## src/rtl/ram_burst_master.sv

```systemverilog
// Burst master for a single-port RAM: one command moves len+1 beats
// between the write/read streams and consecutive (wrapping) RAM addresses.
module ram_burst_master #(
  parameter int ADDR_W = 3,
  parameter int DATA_W = 8
) (
  input  logic              clk,
  input  logic              rst,
  input  logic              cmd_valid,
  output logic              cmd_ready,
  input  logic              cmd_wr,
  input  logic [ADDR_W-1:0] cmd_addr,
  input  logic [ADDR_W-1:0] cmd_len,
  input  logic              wdata_valid,
  input  logic [DATA_W-1:0] wdata,
  output logic              wdata_ready,
  output logic              rdata_valid,
  output logic [DATA_W-1:0] rdata,
  output logic              done,
  output logic              ram_wr,
  output logic              ram_rd,
  output logic [ADDR_W-1:0] ram_addr,
  output logic [DATA_W-1:0] ram_din,
  input  logic [DATA_W-1:0] ram_dout
);

  typedef enum logic [1:0] {
    IDLE,
    WRITE,
    READ,
    DONE
  } state_t;

  state_t            state_q, state_d;
  logic [ADDR_W-1:0] cur_addr_q, cur_addr_d;
  logic [ADDR_W-1:0] remaining_q, remaining_d;
  logic [DATA_W-1:0] rdata_q, rdata_d;
  logic              rvalid_q, rvalid_d;
  logic              beat;

  // A beat is a write handshake or any read cycle.
  assign beat = (state_q == WRITE && wdata_valid) ||
                (state_q == READ);

  always_comb begin
    state_d     = state_q;
    cur_addr_d  = cur_addr_q;
    remaining_d = remaining_q;
    rdata_d     = rdata_q;
    rvalid_d    = 1'b0;
    unique case (state_q)
      IDLE: begin
        if (cmd_valid) begin
          cur_addr_d  = cmd_addr;
          remaining_d = cmd_len;
          state_d     = cmd_wr ? WRITE : READ;
        end
      end
      WRITE: ;
      READ: begin
        rdata_d  = ram_dout;
        rvalid_d = 1'b1;
      end
      DONE: state_d = IDLE;
      default: state_d = IDLE;
    endcase
    if (beat) begin
      cur_addr_d  = cur_addr_q + ADDR_W'(1);
      remaining_d = remaining_q - ADDR_W'(1);
      if (remaining_q == '0) state_d = DONE;
    end
  end

  always_ff @(posedge clk) begin
    if (rst) begin
      state_q     <= IDLE;
      cur_addr_q  <= '0;
      remaining_q <= '0;
      rdata_q     <= '0;
      rvalid_q    <= 1'b0;
    end else begin
      state_q     <= state_d;
      cur_addr_q  <= cur_addr_d;
      remaining_q <= remaining_d;
      rdata_q     <= rdata_d;
      rvalid_q    <= rvalid_d;
    end
  end

  // Strobes are gated by rst so a reset cycle never touches the RAM.
  assign cmd_ready   = !rst && state_q == IDLE;
  assign wdata_ready = !rst && state_q == WRITE;
  assign ram_wr      = !rst && state_q == WRITE && wdata_valid;
  assign ram_rd      = !rst && state_q == READ;
  assign done        = !rst && state_q == DONE;
  assign rdata_valid = !rst && rvalid_q;
  assign rdata       = rdata_q;
  assign ram_addr    = (!rst && (state_q == WRITE || state_q == READ))
                       ? cur_addr_q : '0;
  assign ram_din     = (!rst && state_q == WRITE) ? wdata : '0;

endmodule

```

## config.mk

```make
export PLATFORM = asap7
export DESIGN_NAME = ram_burst_master
export DESIGN_NICKNAME = d
export VERILOG_FILES = /design/src/rtl/ram_burst_master.sv
export SDC_FILE = /design/constraint.sdc
export NUM_CORES = 1
export LEC_CHECK = 0
export ABC_AREA = 1
export BUFFER_PORTS_ARGS = -buffer_cell BUFx3_ASAP7_75t_R
export CORE_MARGIN = 1
export CORE_UTILIZATION = 44
export CORNER = WC
export DETAILED_ROUTE_END_ITERATION = 10
export PLACE_DENSITY = 0.85
export SLEW_MARGIN = 0
export SYNTH_ARGS = -nofsm -noshare
export SYNTH_HDL_FRONTEND = slang
export SYNTH_SLANG_ARGS = --single-unit
```

## constraint.sdc

```tcl
# times in ps, capacitances in fF
create_clock -name clk -period 375 [get_ports clk]
set_clock_uncertainty 15 [all_clocks]
set_input_delay 56.25 -clock clk [delete_from_list [all_inputs] [get_ports clk]]
set_output_delay 56.25 -clock clk [all_outputs]
set_load 3 [all_outputs]
```

## asap7_excerpts/config.mk

```make
# Some lines of asap7/config.mk
# The design's config.mk overrides what is set with ?=.
export DONT_USE_CELLS          = *x1p*_ASAP7* *xp*_ASAP7*
export DONT_USE_CELLS          += SDF* ICG*
export IO_PLACER_H             ?= M4
export IO_PLACER_V             ?= M5
export PLACE_DENSITY ?= 0.60
export MIN_ROUTING_LAYER       ?= M2
export MIN_CLK_ROUTING_LAYER   ?= M4
export MAX_ROUTING_LAYER       ?= M7
```

## asap7_excerpts/tech.lef

```lef
# Some lines of asap7/lef/asap7_tech_1x_201209.lef
LAYER M1
  TYPE ROUTING ;
  DIRECTION VERTICAL ;
  PITCH 0.036 ;
  WIDTH 0.018 ;
END M1
LAYER M2
  TYPE ROUTING ;
  DIRECTION HORIZONTAL ;
  WIDTH 0.018 ;
  PITCH 0.045 0.036 ;
END M2
LAYER M3
  TYPE ROUTING ;
  DIRECTION VERTICAL ;
  PITCH 0.036 ;
  WIDTH 0.018 ;
END M3
LAYER M4
  TYPE ROUTING ;
  DIRECTION HORIZONTAL ;
  PITCH 0.048 ;
  WIDTH 0.024 ;
END M4
LAYER M5
  TYPE ROUTING ;
  DIRECTION VERTICAL ;
  PITCH 0.048 ;
  WIDTH 0.024 ;
END M5
LAYER M6
  TYPE ROUTING ;
  DIRECTION HORIZONTAL ;
  PITCH 0.064 ;
  WIDTH 0.032 ;
END M6
LAYER M7
  TYPE ROUTING ;
  DIRECTION VERTICAL ;
  PITCH 0.064 ;
  WIDTH 0.032 ;
  TYPE ROUTING ;
  DIRECTION VERTICAL ;
END M7
# Some lines of asap7/lef/asap7sc7p5t_28_R_1x_220121a.lef
SITE asap7sc7p5t
  CLASS CORE ;
  SIZE 0.054 BY 0.270 ;
END asap7sc7p5t
```

## asap7_excerpts/setRC.tcl

```tcl
# Some lines of asap7/setRC.tcl
# kohm/um and fF/um, for estimates until the routed wires are extracted.
set_layer_rc -layer M2 -resistance 4.62311E-02 -capacitance 1.84542E-01
set_layer_rc -layer M3 -resistance 3.63251E-02 -capacitance 1.53955E-01
set_layer_rc -layer M4 -resistance 2.03083E-02 -capacitance 1.89434E-01
set_layer_rc -layer M5 -resistance 1.93005E-02 -capacitance 1.71593E-01
set_layer_rc -layer M6 -resistance 1.18619E-02 -capacitance 1.76146E-01
set_layer_rc -layer M7 -resistance 1.25311E-02 -capacitance 1.47030E-01
set_wire_rc -signal -resistance 3.23151E-02 -capacitance 1.73323E-01
set_wire_rc -clock -resistance 5.13971E-02 -capacitance 1.44549E-01
```

## asap7_excerpts/cells.lib

```liberty
/* Excerpt of the cell library that the flow read, with its values unchanged. Cells: for some kinds
   of gate, the type with the most instances after synthesis of run 1. It also covers part of the
   worst setup path after layout of run 1. Delay tables are given for some arcs of that path, cut to
   the rows and columns near its slews and loads. All files have the units and conditions of the
   first. Everything else is left out. */
/* asap7/lib/NLDM/asap7sc7p5t_AO_RVT_SS_nldm_211120.lib.gz */
library (asap7sc7p5t_AO_RVT_SS_nldm_211120) {
  delay_model : table_lookup;
  capacitive_load_unit (1,ff);
  leakage_power_unit : "1pW";
  time_unit : "1ps";
  voltage_unit : "1V";
  nom_temperature : 100;
  nom_voltage : 0.63;
  operating_conditions (PVT_0P63V_100C) {
    process : 1;
    temperature : 100;
    voltage : 0.63;
  }
  cell (AOI21x1_ASAP7_75t_R) {
    area : 0.11664;
    leakage_power () {
      value : 1808.77;
    }
    pin (Y) {
      direction : output;
      function : "(!A1 * !B) + (!A2 * !B)";
    }
    pin (A1) {
      direction : input;
      capacitance : 1.02945;
    }
    pin (A2) {
      direction : input;
      capacitance : 0.885352;
    }
    pin (B) {
      direction : input;
      capacitance : 1.06635;
    }
  }
}
/* asap7/lib/NLDM/asap7sc7p5t_INVBUF_RVT_SS_nldm_220122.lib.gz */
library (asap7sc7p5t_INVBUF_RVT_SS_nldm_211120) {
  lu_table_template (delay_template_7x7_x1) {
    variable_1 : input_net_transition;
    variable_2 : total_output_net_capacitance;
  }
  cell (BUFx3_ASAP7_75t_R) {
    area : 0.08748;
    pin (Y) {
      direction : output;
      function : "A";
      timing () {
        related_pin : "A";
        timing_sense : positive_unate;
        timing_type : combinational;
        cell_fall (delay_template_7x7_x1) {
          index_1 ("20, 40, 80");
          index_2 ("1.44, 2.88, 5.76, 11.52");
          values ( \
            "30.0864, 33.4763, 39.1304, 49.1311", \
            "37.0392, 40.4033, 46.0787, 56.0753", \
            "47.6339, 51.3206, 57.2445, 67.4644" \
          );
        }
      }
    }
    pin (A) {
      direction : input;
      capacitance : 0.587707;
    }
  }
  cell (BUFx6f_ASAP7_75t_R) {
    area : 0.1458;
    pin (Y) {
      direction : output;
      function : "A";
      timing () {
        related_pin : "A";
        timing_sense : positive_unate;
        timing_type : combinational;
        cell_rise (delay_template_7x7_x1) {
          index_1 ("10, 20, 40, 80");
          index_2 ("2.88, 5.76, 11.52");
          values ( \
            "22.4354, 26.2877, 32.9521", \
            "26.0903, 29.8465, 36.5101", \
            "32.6793, 36.4116, 43.1712", \
            "41.9632, 45.89, 52.7456" \
          );
        }
      }
    }
    pin (A) {
      direction : input;
      capacitance : 1.11924;
    }
  }
  cell (INVx1_ASAP7_75t_R) {
    area : 0.04374;
    leakage_power () {
      value : 707.158;
    }
    pin (Y) {
      direction : output;
      function : "!A";
    }
    pin (A) {
      direction : input;
      capacitance : 0.578766;
    }
  }
}
/* asap7/lib/NLDM/asap7sc7p5t_OA_RVT_SS_nldm_211120.lib.gz */
library (asap7sc7p5t_OA_RVT_SS_nldm_211120) {
  cell (OA21x2_ASAP7_75t_R) {
    area : 0.10206;
    leakage_power () {
      value : 2495.68;
    }
    pin (Y) {
      direction : output;
      function : "(A1 * B) + (A2 * B)";
    }
    pin (A1) {
      direction : input;
      capacitance : 0.513005;
    }
    pin (A2) {
      direction : input;
      capacitance : 0.542924;
    }
    pin (B) {
      direction : input;
      capacitance : 0.531608;
    }
  }
}
/* asap7/lib/NLDM/asap7sc7p5t_SEQ_RVT_SS_nldm_220123.lib */
library (asap7sc7p5t_SEQ_RVT_SS_nldm_220123) {
  lu_table_template (delay_template_7x7) {
    variable_1 : input_net_transition;
    variable_2 : total_output_net_capacitance;
  }
  cell (DFFHQNx1_ASAP7_75t_R) {
    area : 0.2916;
    leakage_power () {
      value : 3148.24;
    }
    pin (QN) {
      direction : output;
      function : "IQN";
      timing () {
        related_pin : "CLK";
        timing_sense : non_unate;
        timing_type : rising_edge;
        cell_fall (delay_template_7x7) {
          index_1 ("40, 80");
          index_2 ("1.44, 2.88, 5.76");
          values ( \
            "89.5065, 102.591, 121.647", \
            "100.137, 113.216, 132.27" \
          );
        }
      }
    }
    pin (CLK) {
      direction : input;
      capacitance : 0.446638;
    }
    pin (D) {
      direction : input;
      capacitance : 0.524726;
    }
    ff (IQN,IQNN) {
      clocked_on : "CLK";
      next_state : "!D";
    }
  }
}
/* asap7/lib/NLDM/asap7sc7p5t_SIMPLE_RVT_SS_nldm_211120.lib.gz */
library (asap7sc7p5t_SIMPLE_RVT_SS_nldm_211120) {
  lu_table_template (delay_template_7x7_x1) {
    variable_1 : input_net_transition;
    variable_2 : total_output_net_capacitance;
  }
  cell (NAND2x2_ASAP7_75t_R) {
    area : 0.1458;
    pin (Y) {
      direction : output;
      function : "(!A) + (!B)";
      timing () {
        related_pin : "A";
        timing_sense : negative_unate;
        timing_type : combinational;
        cell_rise (delay_template_7x7_x1) {
          index_1 ("20, 40, 80");
          index_2 ("1.44, 2.88");
          values ( \
            "20.1572, 24.9434", \
            "26.9107, 32.4294", \
            "36.1558, 43.7543" \
          );
        }
      }
    }
    pin (A) {
      direction : input;
      capacitance : 1.79122;
    }
    pin (B) {
      direction : input;
      capacitance : 1.91095;
    }
  }
  cell (NOR2x1_ASAP7_75t_R) {
    area : 0.08748;
    pin (Y) {
      direction : output;
      function : "(!A * !B)";
      timing () {
        related_pin : "B";
        timing_sense : negative_unate;
        timing_type : combinational;
        cell_fall (delay_template_7x7_x1) {
          index_1 ("20, 40");
          index_2 ("0.72, 1.44");
          values ( \
            "15.4593, 19.281", \
            "20.5977, 25.8017" \
          );
        }
      }
    }
    pin (A) {
      direction : input;
      capacitance : 0.940205;
    }
    pin (B) {
      direction : input;
      capacitance : 0.955654;
    }
  }
}
```

## Use of the excerpt's cells after synthesis of run 1

Instances and area:

| cell type | number | total area (µm²) |
|---|---|---|
| OA21x2 | 18 | 1.837 |
| DFFHQNx1 | 17 | 4.957 |
| INVx1 | 17 | 0.744 |
| AOI21x1 | 13 | 1.516 |
| NOR2x1 | 9 | 0.787 |
| NAND2x2 | 2 | 0.292 |
| BUFx6f | 1 | 0.146 |
| other types (13) | 48 | 4.928 |
| all cells | 125 | 15.207 |

## Worst setup path after layout of run 1, arc by arc

With extracted wires. A load is pins plus wire; the timer also models wire resistance, so a delay can differ from the table's value at that load.

| start of the path | value |
|---|---|
| kind | register to output |
| launch clock arrival | 64.2 ps |

Arc by arc:

| cell type | pins | transitions | input wire delay (ps) | input slew (ps) | fanout | load capacitance (fF) | arc delay (ps) | output arrival (ps) |
|---|---|---|---|---|---|---|---|---|
| DFFHQNx1 | CLK -> QN | rise -> fall | 0.0 | 45.4 | 2 | 2.91 | 104.1 | 168.3 |
| BUFx3 | A -> Y | fall -> fall | 0.2 | 55.5 | 5 | 6.20 | 51.0 | 219.4 |
| NAND2x2 | A -> Y | fall -> rise | 0.3 | 29.5 | 2 | 2.62 | 27.5 | 247.3 |
| BUFx6f | A -> Y | rise -> rise | 0.2 | 31.6 | 13 | 10.47 | 38.7 | 286.2 |
| NOR2x1 | B -> Y | rise -> fall | 0.8 | 32.5 | 1 | 0.63 | 18.0 | 305.0 |
| BUFx3 | A -> Y | fall -> fall | 0.0 | 31.7 | 1 | 3.14 | 37.9 | 343.0 |

| at the end point | value |
|---|---|
| arrival time | 343.3 ps |
| required time | 303.8 ps |
| setup slack | -39.5 ps |

==> run_results.csv, run 1 <==
group,metric,value,unit
cts,clock-sinks,17,
layout,stdcell_count,232,
floorplan,row_count,21,
placement,place_ws,5.75,ps
setup_path,path_buf_inv,3,
global_route,overflow,0,
layout,fin_util,68.2,%
power,power.total,0.244,mW
logic_synthesis,synth_nets,152,
global_route,grt_use_total,7.24,%
logic_synthesis,synthArstFlopShare,0,%
timing,rsz0062_at_grt,"yes",
floorplan,dieHeight,7.88,um
power,seq_power_share,30.5,%
placement,gp_congestion,0.481,
layout,mostFrequentLayoutCell,"BUFx3",
layout,seq_area,4.96,um^2
layout,multi_input_area,9.01,um^2
logic_synthesis,yosysTopAreaCell,"DFFHQNx1",
status,violations,"negative setup slack",
floorplan,ios,52,
power,p_comb_share,60.8,%
logic_synthesis,ys.flop_type,"DFFHQNx1",
floorplan,coreArea,33.1,um^2
timing,tns,-318,ps
setup_path,worstPathArrival,343,ps
power,clkPwrFrac,8.7,%
power,power.switching,0.0993,mW
power,intPower,0.144,mW
logic_synthesis,synth_warnings,1,
power,swShare,40.7,%
routing,via_per_inst,5.61,
setup_path,r2r_end,"remaining_q[2]",
timing,timing.max_slew.rel_slack,58.5,%
global_route,grt_max_degree,14,
setup_path,criticalPathCategory,"register to primary output",
power,p_per_area,10800,nW/um^2
cts,cts_root_buf,"BUFx2",
cts,numCtsBuffers,3,
layout,nNetsFinal,218,
timing,min_period_over_period,111,%
timing,timing.final.hold_violations,0,
cts,htree_levels,1,
power,leakagePower,333,nW
cts,cts_tree,"done",
logic_synthesis,seq_area_frac_synth,32.6,%
placement,placed_cells,220,
setup_path,critPathLaunchType,"register",
placement,io_buffer_count,51,
setup_path,end_kind,"primary output",
setup_path,path_common_cell,"BUFx3",
setup_path,worstPathRequired,304,ps
routing,drtAntennaViolNets,0,
routing,routed_wirelength,347,um
logic_synthesis,syn-cell-area,15.2,um^2
setup_path,cp-startpoint,"state_q[0]",
cts,clock_latency,64,ps
timing,slew_viol_final,0,
layout,area_delta_synth_final,48.3,%
power,vdd_drop_max,7.13,mV
min_path,worst_hold_path_type,"input pin to register",
status,status,"complete, but fails checks",
timing,max_freq,2.41,GHz
routing,drc,0,
setup_path,critPathMaxStageDelay,104,ps
timing,setup_slack,-39.5,ps
floorplan,fp.dieW,7.88,um
timing,period_needed,415,ps
placement,dp_hpwl,284,um
layout,antenna_cells,0,
layout,final_cell_mix,"BUFx3 (50), OA21x2 (18), DFFHQNx1 (17)",
routing,wl_per_cell,1.50,um
logic_synthesis,synth_area_per_cell,0.122,um^2
global_route,grt_pass1_wl,562,um
routing,vias,1302,
timing,tightest_slew,133,ps
cts,clockBufferDepth,2,
layout,layout-drive-gt1-share,56.8,%
setup_path,crit_slowest_cell,"DFFHQNx1",
floorplan,dieArea,62.1,um^2
routing,drt_iter0_drc,40,
min_path,min_from,"cmd_addr[1]",
logic_synthesis,synth_seq_cells,17,
setup_path,path_cells,"BUFx3 -> NAND2x2 -> BUFx6f -> NOR2x1 -> BUFx3",
routing,drt-pass1-iter-count,2,
timing,setup_violations,14,
cts,clk_pin_slew,45,ps
layout,n_fill_cell,181,
logic_synthesis,synth_cell_types,20,
setup_path,r2r_setup_slack,3,ps
logic_synthesis,synth_area_leaders,"DFFHQNx1 (33%), OA21x2 (12%), AOI21x1 (10%)",
min_path,holdPathStages,3,
logic_synthesis,syn_inst,125,
floorplan,start_util,46.0,%
logic_synthesis,yosysTopAreaCellShare,32.6,%
setup_path,reg2regPathDepth,7,
setup_path,path_delay_family,"buffers and inverters",
min_path,min_to,"cur_addr_q[1]",
setup_path,cp_max_fo,13,
setup_path,rr_startpoint,"state_q[0]",
global_route,grt_pass1_vias,1359,
run,maxCapViolCount,0,
[area by class of cell]
type / instances / share of cell area, %
clock buffer: 4 / 1.29
timing repair buffer: 66 / 27.1
sequential: 17 / 22.0
inverter: 19 / 4.20
multi-input combinational: 84 / 39.9
tap: 42 / 5.43
[layer usage]
metal	up-vias	GRT usage, %	wire [um]
M1	532	-	-
M2	676	13.3	114
M3	66	15.9	171
M4	28	3.40	34
M5	0	2.74	26
M6	0	0	0
M7	-	0	0
[kinds of logic (layout without fill, tap and decap cells)]
kind of cell | count (synthesis) | count (layout) | synth area share, %
DFF | 17 | 17 | 32.6
AOI/OAI and AO/OA | 40 | 40 | 28.6
buffers and inverters | 25 | 89 | 10.7
and+or+nand+nor | 41 | 42 | 26.0
xor gates and xnor gates | 2 | 2 | 2.11
[synthesized netlist by cell type, types with 2 or more instances]
library cell  count
AND2x2            7
AND3x1           11
AO21x1            2
AOI21x1          13
BUFx2             4
DFFHQNx1         17
INVx1            17
NAND2x1           7
NAND2x2           2
NOR2x1            9
NOR2x2            3
OA21x2           18
OAI21x1           7
XOR2x2            2
[repair_timing]
action,CTS,global route
pin swaps,10,2
gates cloned,1,0
endpoints found under the setup margin,15,19
hold buffers,0,0
setup buffers,6,1
resized for setup,13,6
[flip-flops by register name, summed over array words and instances, names as in the netlist]
| register | cells |
|---|---|
| remaining_q | 3 |
| rvalid_q | 1 |
| rdata | 8 |
| state_q | 2 |
| cur_addr_q | 3 |
[how the worst max path moves through the flow]
stage	endpoint	depth (start not counted)
after floorplan	ram_addr[0]	5
after global placement	cur_addr_q[1]	6
after detailed placement	cur_addr_q[1]	6
after CTS	ram_addr[1]	6
after global routing	ram_rd	5
final	ram_rd	5
[stage by stage]
| stage | hold WS, ps | cell area, um^2 |
|---|---|---|
| 4_1_cts | 2.57 | 22.2 |
| 6_report | 2.30 | 22.6 |
| 5_1_grt | 0.291 | 22.6 |
| 3_5_place_dp | 80.1 | 20.9 |
| 3_3_place_gp | 80.2 | 20.9 |
| 2_1_floorplan | 52.9 | 15.2 |
[power groups by stage]
stage | Sequential (mW) | Combinational, mW | Clock (mW)
2_1_floorplan | 0.0777 | 0.102 | 0
3_3_place_gp | 0.0761 | 0.130 | 0
3_5_place_dp | 0.0764 | 0.132 | 0
4_1_cts | 0.0745 | 0.145 | 0.0213
5_1_grt | 0.0753 | 0.155 | 0.0227
6_report | 0.0745 | 0.148 | 0.0211
[worst min-delay path, stage by stage]
cell	delay, ps
BUFx3	22
OAI21x1	19
NOR2x2	12
Power figures use the tool's default switching activity.
==> run 2: changes to the inputs <==
Settings changed: BUFFER_PORTS_ARGS -buffer_cell BUFx3_ASAP7_75t_R to unset, CORE_MARGIN 1 to 1.2, CORE_UTILIZATION 44 to 50, DONT_BUFFER_PORTS set to 1, PLACE_DENSITY 0.85 to 0.77.
==> run 2 against run 1 <==
The run still ends with negative setup slack unresolved. Die area grew 0.92%. Register-to-register slack lost 18 ps. Critical path depth is the same. Count of clock-buffer cells in the layout is the same. Worst hold slack lost 1.9 ps. Via count shrank 8.1%. Routed wire length grew 2.6%. Largest power group unchanged.
==> run_results.csv, run 2 (synthesis results as in run 1) <==
group,metric,value,unit
global_route,grt_pass1_vias,1183,
layout,antenna_cells,0,
placement,dp_hpwl,267,um
cts,clock_latency,70,ps
timing,slew_viol_final,0,
floorplan,row_count,19,
timing,timing.max_slew.rel_slack,71.7,%
setup_path,rr_startpoint,"state_q[1]",
power,vdd_drop_max,8.22,mV
routing,routed-wl-m3,167,um
setup_path,worstPathRequired,304,ps
cts,numCtsBuffers,3,
routing,drc,0,
power,power.total,0.258,mW
layout,nNetsFinal,193,
floorplan,fp.dieW,7.91,um
floorplan,start_util,54.4,%
global_route,grt_pass1_wl,523,um
setup_path,end_kind,"primary output",
timing,min_period_over_period,109,%
setup_path,cp-startpoint,"state_q[1]",
global_route,grt_max_degree,14,
layout,largest_reg_flops,8,
setup_path,worstPathArrival,339,ps
setup_path,criticalPathCategory,"register to primary output",
routing,wl_m4,40,um
placement,gp_congestion,0.477,
setup_path,cp_max_fo,3,
timing,setup_slack,-35.5,ps
layout,mostFrequentLayoutCell,"BUFx2",
floorplan,ios,52,
timing,max_freq,2.44,GHz
status,status,"complete, but fails checks",
routing,routed_wirelength,356,um
routing,drt_iter0_drc,21,
cts,clock-sinks,17,
placement,io_buffer_count,0,
routing,drt-pass1-iter-count,2,
timing,period_needed,411,ps
status,violations,"negative setup slack",
cts,cts_tree,"done",
layout,layout-drive-gt1-share,55.2,%
timing,timing.final.hold_violations,0,
routing,drtAntennaViolNets,0,
floorplan,coreArea,28.0,um^2
cts,htree_levels,1,
timing,tightest_slew,90.6,ps
setup_path,critPathLaunchType,"register",
min_path,holdPathStages,3,
floorplan,dieArea,62.6,um^2
global_route,overflow,0,
global_route,grt_use_total,6.72,%
timing,rsz0062_at_grt,"yes",
run,maxCapViolCount,0,
min_path,min_from,"cmd_addr[0]",
routing,via_per_inst,5.89,
placement,postPlaceCellArea,16.4,um^2
power,p_per_area,12300,nW/um^2
cts,clk_pin_slew,55,ps
setup_path,reg2regPathDepth,9,
layout,final_area,21.0,um^2
routing,wl_m2,114,um
cts,cts_root_buf,"BUFx2",
routing,vias,1196,
cts,clockBufferDepth,2,
routing,wl_per_cell,1.75,um
floorplan,dieHeight,7.91,um
layout,final_cell_mix,"BUFx2 (30), OA21x2 (18), INVx1 (17), DFFHQNx1 (17), AOI21x1 (13)",
timing,setup_violations,18,
power,leakagePower,285,nW
placement,place_ws,8.90,ps
min_path,worst_hold_path_type,"input pin to register",
layout,area_delta_synth_final,38.3,%
==> run 2: cell count changes in the layout (fill, tap and decap cells not counted), sizes merged <==
cell  before  now
BUF       70   46
NOR2      13   12
==> run 2: through the flow <==
stage / setup TNS [ps] / hold slack (ps) / util [%] / cells
final: -355 / 0.400 / 75.1 / 203
after global routing: -575 / -0.831 / 75.1 / 203
after CTS: -278 / 1.02 / 71.5 / 193
after detailed placement: 0 / 35.0 / 58.8 / 168
after floorplan: 0 / 52.9 / - / 125
after global placement: 0 / 35.1 / 58.8 / 168
==> run 2: worst paths after layout <==
kind / endpoint / slack (ps)
max: ram_addr[2] / -36
min: cur_addr_q[0] / 0.4
max reg2reg: cur_addr_q[1] / -15
min reg2reg: remaining_q[2] / 86
==> run 2: where the power goes <==
| part | leakage, nW | internal [mW] | switching, mW |
|---|---|---|---|
| Combinational | 226 | 0.0630 | 0.0771 |
| Clock | 12.7 | 0.0273 | 0.0152 |
| Sequential | 46.4 | 0.0665 | 0.00850 |
| Total | 285 | 0.157 | 0.101 |
==> run 2: final cells by class <==
type | instances | area, um^2
Multi-Input combinational cell | 83 | 9.89
Inverter | 19 | 0.933
Fill cell | 139 | 6.95
Sequential cell | 17 | 4.96
Clock buffer | 4 | 0.656
Tap cell | 38 | 1.11
Timing Repair Buffer | 42 | 3.48
==> run 2: worst max-delay path, cell delays in order, from the launching register on <==
cell and delay (ps):
DFFHQNx1 96, BUFx3 45, NAND2x2 22, NOR2x1 21, AO21x2 49, AND2x4 36
==> run 2: timing repair <==
action	CTS	global route
hold buffers	16	2
resized for setup	29	6
setup buffers	5	9
setup endpoints to repair	15	17
pin swaps	0	4
hold endpoints to repair	17	2
==> run 2: layer usage <==
metal / track usage [%] / part of all wire [%] / vias to the layer above
M1: - / - / 482
M2: 12.0 / 32 / 604
M3: 14.1 / 47 / 71
M4: 3.62 / 11 / 39
M5: 3.15 / 9.6 / 0
M6: 0 / 0 / 0
M7: 0 / 0 / -
==> run 3: changes to the inputs <==
Settings changed: BUFFER_PORTS_ARGS set to -buffer_cell BUFx3_ASAP7_75t_R, CORE_UTILIZATION 50 to 48, DONT_BUFFER_PORTS 1 to unset, PLACE_DENSITY 0.77 to 0.87.
Clock period 375 ps to 410 ps, I/O delays scaled along.
==> run 3 against run 2 <==
Die area increased by 2.9%. Sequential share of layout area shrank 1.4 points. Worst hold slack gained 6.3 ps. Sequential power shrank 9.9%. The flow still finishes with violations (negative setup slack). Flip-flop and latch count unchanged. Highest routed layer unchanged. Cell count up 15%. Critical path type unchanged. Combinational power down 4%. Clock power down 53%.
==> run_results.csv, run 3 (synthesis results as in run 1) <==
group,metric,value,unit
global_route,grt_pass1_wl,555,um
timing,setup_slack,-19.0,ps
cts,cts_root_buf,"BUFx2",
placement,place_ws,10.8,ps
floorplan,dieHeight,8.03,um
global_route,grt_pass1_vias,1231,
setup_path,reg2regPathDepth,7,
setup_path,critPathMaxStageDelay,90,ps
min_path,worst_hold_path_type,"input pin to register",
floorplan,ios,52,
timing,slew_viol_final,0,
floorplan,start_util,50.6,%
layout,fin_util,74.3,%
layout,stdcell_count,234,
placement,placed_cells,217,
timing,period_needed,429,ps
setup_path,end_kind,"primary output",
floorplan,row_count,20,
status,violations,"negative setup slack",
routing,drtAntennaViolNets,0,
placement,io_buffer_count,51,
cts,cts_tree,"done",
placement,dp_hpwl,288,um
routing,wl_per_cell,1.57,um
setup_path,cp_max_fo,3,
routing,via_per_inst,5.68,
setup_path,worstPathRequired,334,ps
timing,timing.max_slew.rel_slack,59.3,%
setup_path,criticalPathCategory,"register to primary output",
layout,n_fill_cell,146,
layout,final_cell_mix,"BUFx3 (51), OA21x2 (18), BUFx2 (18)",
timing,timing.final.hold_violations,0,
timing,tns,-63.7,ps
routing,vias,1328,
timing,whs,6.71,ps
setup_path,cp.depth,7,
routing,drt-pass1-iter-count,2,
setup_path,path_cells,"BUFx3 -> INVx4 -> NAND2x2 -> NOR2x1 -> AO21x1 -> AND2x2 -> BUFx6f",
layout,final_area,22.3,um^2
placement,postPlaceCellArea,20.7,um^2
layout,antenna_cells,0,
cts,holdBufCountCts,0,
min_path,holdPathStages,3,
cts,clock_latency,66,ps
routing,routed_wirelength,367,um
layout,layout-drive-gt1-share,56.2,%
global_route,grt_use_total,6.61,%
cts,numCtsBuffers,3,
cts,htree_levels,1,
floorplan,dieArea,64.4,um^2
setup_path,path_buf_inv,3,
layout,nNetsFinal,222,
layout,largest_reg_flops,8,
layout,mostFrequentLayoutCell,"BUFx3",
setup_path,worstPathArrival,352,ps
power,leakagePower,328,nW
status,status,"complete, but fails checks",
timing,min_period_over_period,105,%
layout,seq_area,4.96,um^2
cts,clk_pin_slew,48,ps
cts,clockBufferDepth,2,
run,maxCapViolCount,0,
global_route,grt_max_degree,20,
layout,multi_input_area,8.76,um^2
routing,drc,0,
placement,gp_congestion,0.449,
timing,max_freq,2.33,GHz
setup_path,crit_slowest_cell,"DFFHQNx1",
layout,area_delta_synth_final,46.8,%
global_route,overflow,0,
power,vdd_drop_max,5.95,mV
setup_path,critPathLaunchType,"register",
timing,tightest_slew,130,ps
power,power.total,0.222,mW
power,p_per_area,9930,nW/um^2
routing,drt_iter0_drc,7,
setup_path,path_delay_family,"flip-flops",
timing,setup_violations,5,
floorplan,fp.dieW,8.03,um
floorplan,coreArea,30.0,um^2
timing,rsz0062_at_grt,"yes",
cts,clock-sinks,17,
==> run 3: cell types whose count changed in the layout (fill, tap and decap cells not counted), moves of 2 or more <==
cell,before,now
BUFx3,11,51
BUFx2,30,18
AND3x1,2,11
AND3x4,8,0
AND2x2,4,7
AND2x4,3,0
BUFx6f,3,5
==> run 3: worst min-delay path: stages <==
cell     delay (ps)
BUFx3            22
OAI21x1          20
NOR2x2           12
==> run 3: power breakdown <==
part | internal [mW] | leakage [nW] | switching [mW] | total [mW]
Clock | 0.00773 | 3.77 | 0.0121 | 0.0198
Sequential | 0.0609 | 46.4 | 0.00679 | 0.0677
Combinational | 0.0617 | 278 | 0.0721 | 0.134
==> run 3: layer usage <==
| metal | global-route usage, % | vias to the layer above | routed length, um |
|---|---|---|---|
| M7 | 0 | - | 0 |
| M6 | 0 | 0 | 0 |
| M5 | 3.37 | 0 | 31 |
| M4 | 3.10 | 34 | 32 |
| M3 | 13.0 | 83 | 176 |
| M2 | 12.9 | 670 | 127 |
| M1 | - | 541 | - |
==> run 3: repair_timing <==
item                       CTS  global route
setup buffers                6             7
gates cloned                 0             1
resized for setup            3             6
pin swaps                    3             4
setup endpoints to repair   12            19
==> run 3: final timing paths <==
check        slack (ps)             end        start
max                 -19     ram_addr[0]   state_q[0]
min                   7   cur_addr_q[1]  cmd_addr[1]
max reg2reg          17  remaining_q[2]   state_q[0]
min reg2reg          86        rdata[7]     rdata[7]
==> run 3: area by class of cell <==
cell class                      instances  area share [%]
Multi-Input combinational cell         84            39.3
Timing Repair Buffer                   70            27.8
Sequential cell                        17            22.2
Tap cell                               40            5.23
Inverter                               19            4.18
Clock buffer                            4            1.31
